==> src/rtl/alu_pkg.sv <==
// alu_pkg -- shared definitions for the sequential ALU.
//   Holds the 8-bit operation codes (4-bit class in [7:4], sub-op in [3:0]),
//   the control FSM state type and a helper that flags the multi-cycle ops.
package alu_pkg;

    localparam logic [7:0] OP_NOP  = 8'h00;
    localparam logic [7:0] OP_ADD  = 8'h11;
    localparam logic [7:0] OP_SUB  = 8'h12;
    localparam logic [7:0] OP_MUL  = 8'h13;
    localparam logic [7:0] OP_DIV  = 8'h14;
    localparam logic [7:0] OP_MOD  = 8'h15;
    localparam logic [7:0] OP_AND  = 8'h21;
    localparam logic [7:0] OP_OR   = 8'h22;
    localparam logic [7:0] OP_XOR  = 8'h23;
    localparam logic [7:0] OP_INV  = 8'h24;
    localparam logic [7:0] OP_SLT  = 8'h31;
    localparam logic [7:0] OP_SLTU = 8'h32;
    localparam logic [7:0] OP_SLL  = 8'h33;
    localparam logic [7:0] OP_SRL  = 8'h34;
    localparam logic [7:0] OP_SRA  = 8'h35;

    typedef enum logic [1:0] {
        S_IDLE = 2'd0,
        S_BUSY = 2'd1,
        S_DONE = 2'd2
    } state_t;

    // Ops that run through the one-bit-per-cycle multiply/divide unit.
    function automatic logic is_iter(input logic [7:0] op);
        return (op == OP_MUL) || (op == OP_DIV) || (op == OP_MOD);
    endfunction

endpackage

==> src/rtl/alu_muldiv.sv <==
// alu_muldiv -- iterative multiply / signed divide unit, one bit per cycle.
//   Multiply: LSB-first shift-add, low WIDTH bits of the product.
//   Divide:   restoring division on operand magnitudes, signs fixed up at the
//             end (quotient truncates toward zero, remainder follows dividend).
// Ports:
//   i_clk, i_rst      clock, asynchronous active-high reset
//   start             load operands and op; iteration begins next cycle
//   op                operation code (OP_MUL / OP_DIV / OP_MOD)
//   a, b              operands
//   done              high during the last of the WIDTH iteration cycles
//   result, dz        final result and divide-by-zero flag, valid with done
module alu_muldiv
    import alu_pkg::*;
#(
    parameter int WIDTH = 32,
    parameter int CW    = $clog2(WIDTH)
) (
    input  logic             i_clk,
    input  logic             i_rst,
    input  logic             start,
    input  logic [7:0]       op,
    input  logic [WIDTH-1:0] a,
    input  logic [WIDTH-1:0] b,
    output logic             done,
    output logic [WIDTH-1:0] result,
    output logic             dz
);

    logic             busy;
    logic [CW-1:0]    cnt;
    logic [WIDTH-1:0] acc;     // product accumulator / partial remainder
    logic [WIDTH-1:0] x;       // multiplier / dividend shifting into quotient
    logic [WIDTH-1:0] y;       // multiplicand / divisor magnitude
    logic             is_mul, is_mod, neg_q, neg_r, dz_r;

    logic [WIDTH:0]   r_sh, diff;
    logic             ge;
    logic [WIDTH-1:0] acc_n, x_n, y_n;

    // One iteration step; the last step's outputs feed the result directly so
    // the answer is ready in the same cycle as done.
    always_comb begin
        r_sh  = {acc, x[WIDTH-1]};
        diff  = r_sh - {1'b0, y};
        ge    = ~diff[WIDTH];
        acc_n = ge ? diff[WIDTH-1:0] : r_sh[WIDTH-1:0];
        x_n   = {x[WIDTH-2:0], ge};
        y_n   = y;
        if (is_mul) begin
            acc_n = acc + (x[0] ? y : '0);
            x_n   = x >> 1;
            y_n   = y << 1;
        end
    end

    // With a zero divisor every trial subtraction succeeds, so the remainder
    // ends as |a| and the sign fix-up restores a itself; only DIV is forced.
    always_comb begin
        if (is_mul)
            result = acc_n;
        else if (is_mod)
            result = neg_r ? -acc_n : acc_n;
        else if (dz_r)
            result = '1;
        else
            result = neg_q ? -x_n : x_n;
    end

    assign done = busy && (cnt == CW'(WIDTH - 1));
    assign dz   = dz_r && !is_mul;

    always_ff @(posedge i_clk or posedge i_rst) begin
        if (i_rst) begin
            busy   <= 1'b0;
            cnt    <= '0;
            acc    <= '0;
            x      <= '0;
            y      <= '0;
            is_mul <= 1'b0;
            is_mod <= 1'b0;
            neg_q  <= 1'b0;
            neg_r  <= 1'b0;
            dz_r   <= 1'b0;
        end else if (start) begin
            busy   <= 1'b1;
            cnt    <= '0;
            acc    <= '0;
            is_mul <= (op == OP_MUL);
            is_mod <= (op == OP_MOD);
            neg_q  <= a[WIDTH-1] ^ b[WIDTH-1];
            neg_r  <= a[WIDTH-1];
            dz_r   <= (b == '0);
            if (op == OP_MUL) begin
                x <= a;
                y <= b;
            end else begin
                x <= a[WIDTH-1] ? -a : a;
                y <= b[WIDTH-1] ? -b : b;
            end
        end else if (busy) begin
            acc <= acc_n;
            x   <= x_n;
            y   <= y_n;
            cnt <= cnt + CW'(1);
            if (done)
                busy <= 1'b0;
        end
    end

endmodule

==> src/rtl/alu_seq.sv <==
// alu_seq -- sequential ALU with valid/ready handshakes on both sides.
//   Single-cycle ops complete one cycle after accept; MUL/DIV/MOD take
//   WIDTH+1 cycles through alu_muldiv when ALU_SEQ_MULDIV_EN is defined.
//   Without ALU_SEQ_MULDIV_EN those three ops behave as single-cycle ops
//   returning zero and no iterative hardware is built.
// Ports:
//   i_clk, i_rst          clock, asynchronous active-high reset
//   i_valid / o_ready     request handshake (o_ready only in IDLE)
//   i_alu_op, i_a, i_b    operation code and operands, taken at accept
//   o_valid / i_ready     result handshake (o_valid only in DONE)
//   o_c, o_dz             result and divide-by-zero flag, held while in DONE
module alu_seq
    import alu_pkg::*;
#(
    parameter int WIDTH = 32,
    parameter int SHW   = $clog2(WIDTH)
) (
    input  logic             i_clk,
    input  logic             i_rst,
    input  logic             i_valid,
    output logic             o_ready,
    input  logic [7:0]       i_alu_op,
    input  logic [WIDTH-1:0] i_a,
    input  logic [WIDTH-1:0] i_b,
    output logic             o_valid,
    input  logic             i_ready,
    output logic [WIDTH-1:0] o_c,
    output logic             o_dz
);

    state_t           state;
    logic             accept;
    logic [SHW-1:0]   shamt;
    logic [WIDTH-1:0] alu_res;

    assign accept = i_valid && o_ready;
    assign shamt  = i_b[SHW-1:0];

    // Single-cycle result, computed straight from the request and captured
    // into o_c at the accept edge.
    always_comb begin
        // NOTE: default assignment first so every path drives alu_res and no latch is inferred.
        alu_res = '0;
        case (i_alu_op)
            OP_NOP:  alu_res = '0;
            OP_ADD:  alu_res = i_a + i_b;
            OP_SUB:  alu_res = i_a - i_b;
            OP_AND:  alu_res = i_a & i_b;
            OP_OR:   alu_res = i_a | i_b;
            OP_XOR:  alu_res = i_a ^ i_b;
            OP_INV:  alu_res = ~i_a;
            OP_SLT:  alu_res = {{(WIDTH-1){1'b0}}, ($signed(i_a) < $signed(i_b))};
            OP_SLTU: alu_res = {{(WIDTH-1){1'b0}}, (i_a < i_b)};
            OP_SLL:  alu_res = i_a << shamt;
            OP_SRL:  alu_res = i_a >> shamt;
            OP_SRA:  alu_res = $unsigned($signed(i_a) >>> shamt);
            // Iterative ops are answered by alu_muldiv, or are zero when it is absent.
            OP_MUL, OP_DIV, OP_MOD: alu_res = '0;
            default: alu_res = '0;
        endcase
    end

`ifdef ALU_SEQ_MULDIV_EN
    logic             md_start, md_done, md_dz;
    logic [WIDTH-1:0] md_result;

    assign md_start = accept && is_iter(i_alu_op);

    alu_muldiv #(.WIDTH(WIDTH)) u_muldiv (
        .i_clk  (i_clk),
        .i_rst  (i_rst),
        .start  (md_start),
        .op     (i_alu_op),
        .a      (i_a),
        .b      (i_b),
        .done   (md_done),
        .result (md_result),
        .dz     (md_dz)
    );
`endif

    // NOTE: non-blocking assignments for all state so every register samples pre-edge values.
    always_ff @(posedge i_clk or posedge i_rst) begin
        if (i_rst) begin
            state   <= S_IDLE;
            o_ready <= 1'b1;
            o_valid <= 1'b0;
            o_c     <= '0;
            o_dz    <= 1'b0;
        end else begin
            case (state)
                S_IDLE: begin
                    if (accept) begin
                        o_ready <= 1'b0;
`ifdef ALU_SEQ_MULDIV_EN
                        if (is_iter(i_alu_op)) begin
                            state <= S_BUSY;
                        end else begin
                            state   <= S_DONE;
                            o_valid <= 1'b1;
                            o_c     <= alu_res;
                            o_dz    <= 1'b0;
                        end
`else
                        state   <= S_DONE;
                        o_valid <= 1'b1;
                        o_c     <= alu_res;
                        o_dz    <= 1'b0;
`endif
                    end
                end
                S_BUSY: begin
`ifdef ALU_SEQ_MULDIV_EN
                    if (md_done) begin
                        state   <= S_DONE;
                        o_valid <= 1'b1;
                        o_c     <= md_result;
                        o_dz    <= md_dz;
                    end
`else
                    // Unreachable without the iterative unit; recover to IDLE.
                    state   <= S_IDLE;
                    o_ready <= 1'b1;
`endif
                end
                S_DONE: begin
                    // Returning to IDLE here means no request can be taken
                    // in the same cycle the result is consumed.
                    if (i_ready) begin
                        state   <= S_IDLE;
                        o_valid <= 1'b0;
                        o_ready <= 1'b1;
                    end
                end
                default: begin
                    state   <= S_IDLE;
                    o_ready <= 1'b1;
                    o_valid <= 1'b0;
                end
            endcase
        end
    end

endmodule

==> config.mk <==
export PLATFORM = ihp-sg13g2
export DESIGN_NAME = alu_seq
export DESIGN_NICKNAME = d
export VERILOG_FILES = /design/src/rtl/alu_pkg.sv /design/src/rtl/alu_muldiv.sv /design/src/rtl/alu_seq.sv
export SDC_FILE = /design/constraint.sdc
export NUM_CORES = 1
export LEC_CHECK = 0
export ABC_AREA = 1
export BUFFER_PORTS_ARGS = -buffer_cell sg13g2_buf_4
export CAP_MARGIN = 40
export CORE_MARGIN = 24
export CORE_UTILIZATION = 57
export DETAILED_ROUTE_END_ITERATION = 10
export PLACE_DENSITY = 0.84
export SLEW_MARGIN = 40
export SYNTH_ARGS = -nofsm -noshare
export SYNTH_HDL_FRONTEND = slang
export SYNTH_SLANG_ARGS = --single-unit
==> constraint.sdc <==
create_clock -name i_clk -period 2.82 [get_ports i_clk]
set_clock_uncertainty 0.2 [all_clocks]
set_input_delay 0.282 -clock i_clk [delete_from_list [all_inputs] [get_ports i_clk]]
set_output_delay 0.282 -clock i_clk [all_outputs]
set_load 0.1 [all_outputs]
==> impl_metrics.tcl <==
set metrics [dict create \
    min_period_ps 3060 \
    syn_nets 1650 \
    metal2Wirelength_mm 19.7 \
    die_w_um 211 \
    sw_frac_of_total 0.480 \
    numClockSinks 34 \
    cts_htree_levels 3 \
    grt-ovfl-total 0 \
    fin_crit_sh 1.08 \
    num_rows 42 \
    synth_ff_type "dfrbpq_1" \
    wl_metal3_mm 21.4 \
    timing.final.ws_setup_ps -240 \
    initial_core_util 0.584 \
    gr-usage-all-layers 0.141 \
    setup_viol 10 \
    cts_made_buffers 9 \
    ys_seq_area_frac 0.111 \
    cp-start-kind "primary input" \
    synth_cells 1574 \
    finalPower_mw 3.44 \
    netSwitchingPower_mw 1.65 \
    path_common_cell "nand2_2" \
    final_antenna_net_count 0 \
    nFillCells 1415 \
    gp_congestion 0.722 \
    crit_required_ps 2670 \
    antenna_found_initial 0 \
    antennaDiodeCount 0 \
    cp_max_fo 5 \
    yosys_warnings 1 \
    clk_pin_slew_ps 30 \
    synth_cell_types 32 \
    dr_total_vias 12553 \
    wl_per_cell_um 26.7 \
    end_kind "flip-flop" \
    first_pass_iters 5 \
    crit_arrival_ps 2910 \
    path_class "primary input to flip-flop" \
    netlist.area_leader.share 0.114 \
    critical-path-max-stage-delay_ps 130 \
    die_height_um 211 \
    grt_pass1_wl_mm 73.3 \
    p_leak_nw 573 \
    yosys.area.top_type "nand2_1" \
    p_int_mw 1.79 \
    io_pins 111 \
    ys_top_cells_by_area "nand2_1 (11%), dfrbpq_1 (11%), a21oi_1 (11%)" \
    grt_pass1_vias 11016 \
    clockBufferDepth 2 \
    clock_power_share 0.118 \
    hpwl_mm 41.0 \
    layout-drive-gt1-share 0.145 \
    syn_area_sq_um 15100 \
    viasPerCell 6.76 \
    cts_tree "done" \
    synth-seq-cells 34 \
    status "complete, but fails checks" \
    synth.avg_cell_area_sq_um 9.56 \
    finalHoldViolations 0 \
    rsz0062_at_grt "true" \
    p_comb_frac 0.592 \
    max_freq_mhz 327 \
    drt_iter0_markers 1274 \
    violations "negative setup slack" \
    finalWirelength_mm 49.6 \
    fin_util 0.701 \
    die_area_sq_um 44300 \
    relSlewSlack 0.754 \
    io_buffers 109 \
    hold_buffers 0 \
    dr_wl_metal4_mm 7.65 \
    irDropWorstVdd_uv 4850 \
    grt_max_degree 9 \
    p_per_area_nw_per_um2 190 \
    p_seq_frac 0.290 \
    drcViolationCount 0 \
    whs_ps 68.7 \
    insertion_delay_ps 170 \
    drv_fanout 0 \
    worst_pin_slew_ps 618 \
    nWellTaps 0 \
    hp-class "primary input to flip-flop" \
    nNetsFinal 1929 \
    core_area_sq_um 25800 \
    maxSlewViolCount 0 \
    cp_slowest_cell "xor2_1" \
    syn_to_final_growth_pct 19.9 \
    cts_root_buf "buf_8" \
    maxCapViolCount 0 \
]
metal layers:
metal	track usage	vias to the layer above	share of wire
Metal1	-	5796	-
Metal2	0.326	5556	0.40
Metal3	0.225	1125	0.43
Metal4	0.0244	76	0.15
Metal5	0.00219	-	0.016
cell families (layout without fill, tap and decap cells):
group,Yosys count,in the layout,share of synthesized area
other,1,1,0.000482
DFF,34,34,0.111
xor gates and xnor gates,19,19,0.0183
AOI/OAI and AO/OA,432,432,0.287
and+or+nand+nor,716,716,0.400
buffers and inverters,349,632,0.156
muxes,23,23,0.0277
synthesized netlist by cell type (5+ instances only):
cell / count
inv_1: 232
nand2_2: 85
a21oi_2: 11
mux2_1: 23
nand2b_1: 33
and3_1: 6
a221oi_1: 30
a21o_1: 17
and2_1: 9
a21oi_1: 177
inv_2: 6
dfrbpq_1: 34
nor2_2: 5
nor2_1: 191
nand2_1: 236
o21ai_1: 130
nor3_1: 19
buf_2: 5
nand4_1: 22
nand3b_1: 6
buf_4: 11
a22oi_1: 67
xnor2_1: 17
nand3_1: 73
buf_1: 89
nor2b_1: 6
nor4_1: 23
critical path: cells and delay by family:
kind,cells,cell delay (ps)
xor+xnor,2,230
simple gates,26,1590
buf+inv,5,290
compound gates,6,530
power by group through the flow:
stage               Clock, mW  Combinational, mW  Sequential [mW]
global placement            0               1.92            0.995
CTS                     0.408               1.97            0.997
detailed placement          0               1.95             1.00
floorplan                   0              0.737             1.63
global route            0.432               2.16             1.01
finish                  0.406               2.04            0.996
registers in the layout, summed over array words and instances, names as in the netlist:
| signal | flops |
|---|---|
| o_valid | 1 |
| o_ready | 1 |
| o_c | 32 |
worst paths after layout:
check / from / to / slack (ps) / cells past startpoint
hold / removal: i_ready / o_valid / 70 / 2
min in group asynchronous: i_rst / o_c[15] / 130 / 2
setup reg to reg: o_valid / o_c[14] / 900 / 11
setup / recovery: i_a[1] / o_c[29] / -240 / 39
max in group asynchronous: i_rst / o_c[6] / 1720 / 4
hold reg to reg: o_c[26] / o_c[26] / 100 / 2
through the flow:
stage	cells	setup slack, ps	TNS (ps)	area (sq um)
floorplan	1574	-124	-372	15100
global placement	1777	-244	-1420	17100
detailed placement	1777	-357	-2290	17100
CTS	1814	-130	-581	17600
global route	1857	-393	-3230	18100
finish	1857	-240	-1400	18100
cell type report:
class / count / area, sq um / share of cell area
Clock inverter: 6 / 32.7 / 0.00181
Multi-Input combinational cell: 1190 / 11100 / 0.617
Tie cell: 1 / 7.26 / 0.000402
Sequential cell: 34 / 1670 / 0.0923
Clock buffer: 9 / 212 / 0.0118
Inverter: 238 / 1310 / 0.0725
Timing Repair Buffer: 379 / 3690 / 0.205
timing repair:
item,in CTS,in global routing
resized for setup,5,31
setup endpoints to repair,6,13
cloned,0,0
pin swaps,4,22
setup buffers,22,48
placed cells by master (no fill, tap or decap):
cell / netlist / layout
buf_1: 89 / 248
nor3_2: 0 / 2
nand4_1: 22 / 22
buf_2: 5 / 18
xnor2_1: 17 / 17
xor2_1: 2 / 2
a221oi_1: 30 / 30
buf_16: 2 / 2
and2_1: 9 / 9
nor2_2: 5 / 8
inv_1: 232 / 237
nor2_1: 191 / 188
nand2_1: 236 / 229
nor4_2: 0 / 2
nand2b_1: 33 / 33
nand2b_2: 2 / 2
a22oi_1: 67 / 67
buf_8: 4 / 12
buf_4: 11 / 108
dfrbpq_1: 34 / 34
nor3_1: 19 / 17
a21oi_2: 11 / 15
a21o_1: 17 / 17
mux2_1: 23 / 23
a21oi_1: 177 / 173
nor2b_1: 6 / 5
nand2_2: 85 / 92
o21ai_1: 130 / 130
nor4_1: 23 / 21
nand3b_1: 6 / 6
and3_1: 6 / 6
nand3_1: 73 / 73
tielo: 1 / 1
inv_2: 6 / 7
nor2b_2: 0 / 1
Note: power is estimated with default switching activity, not from simulation.
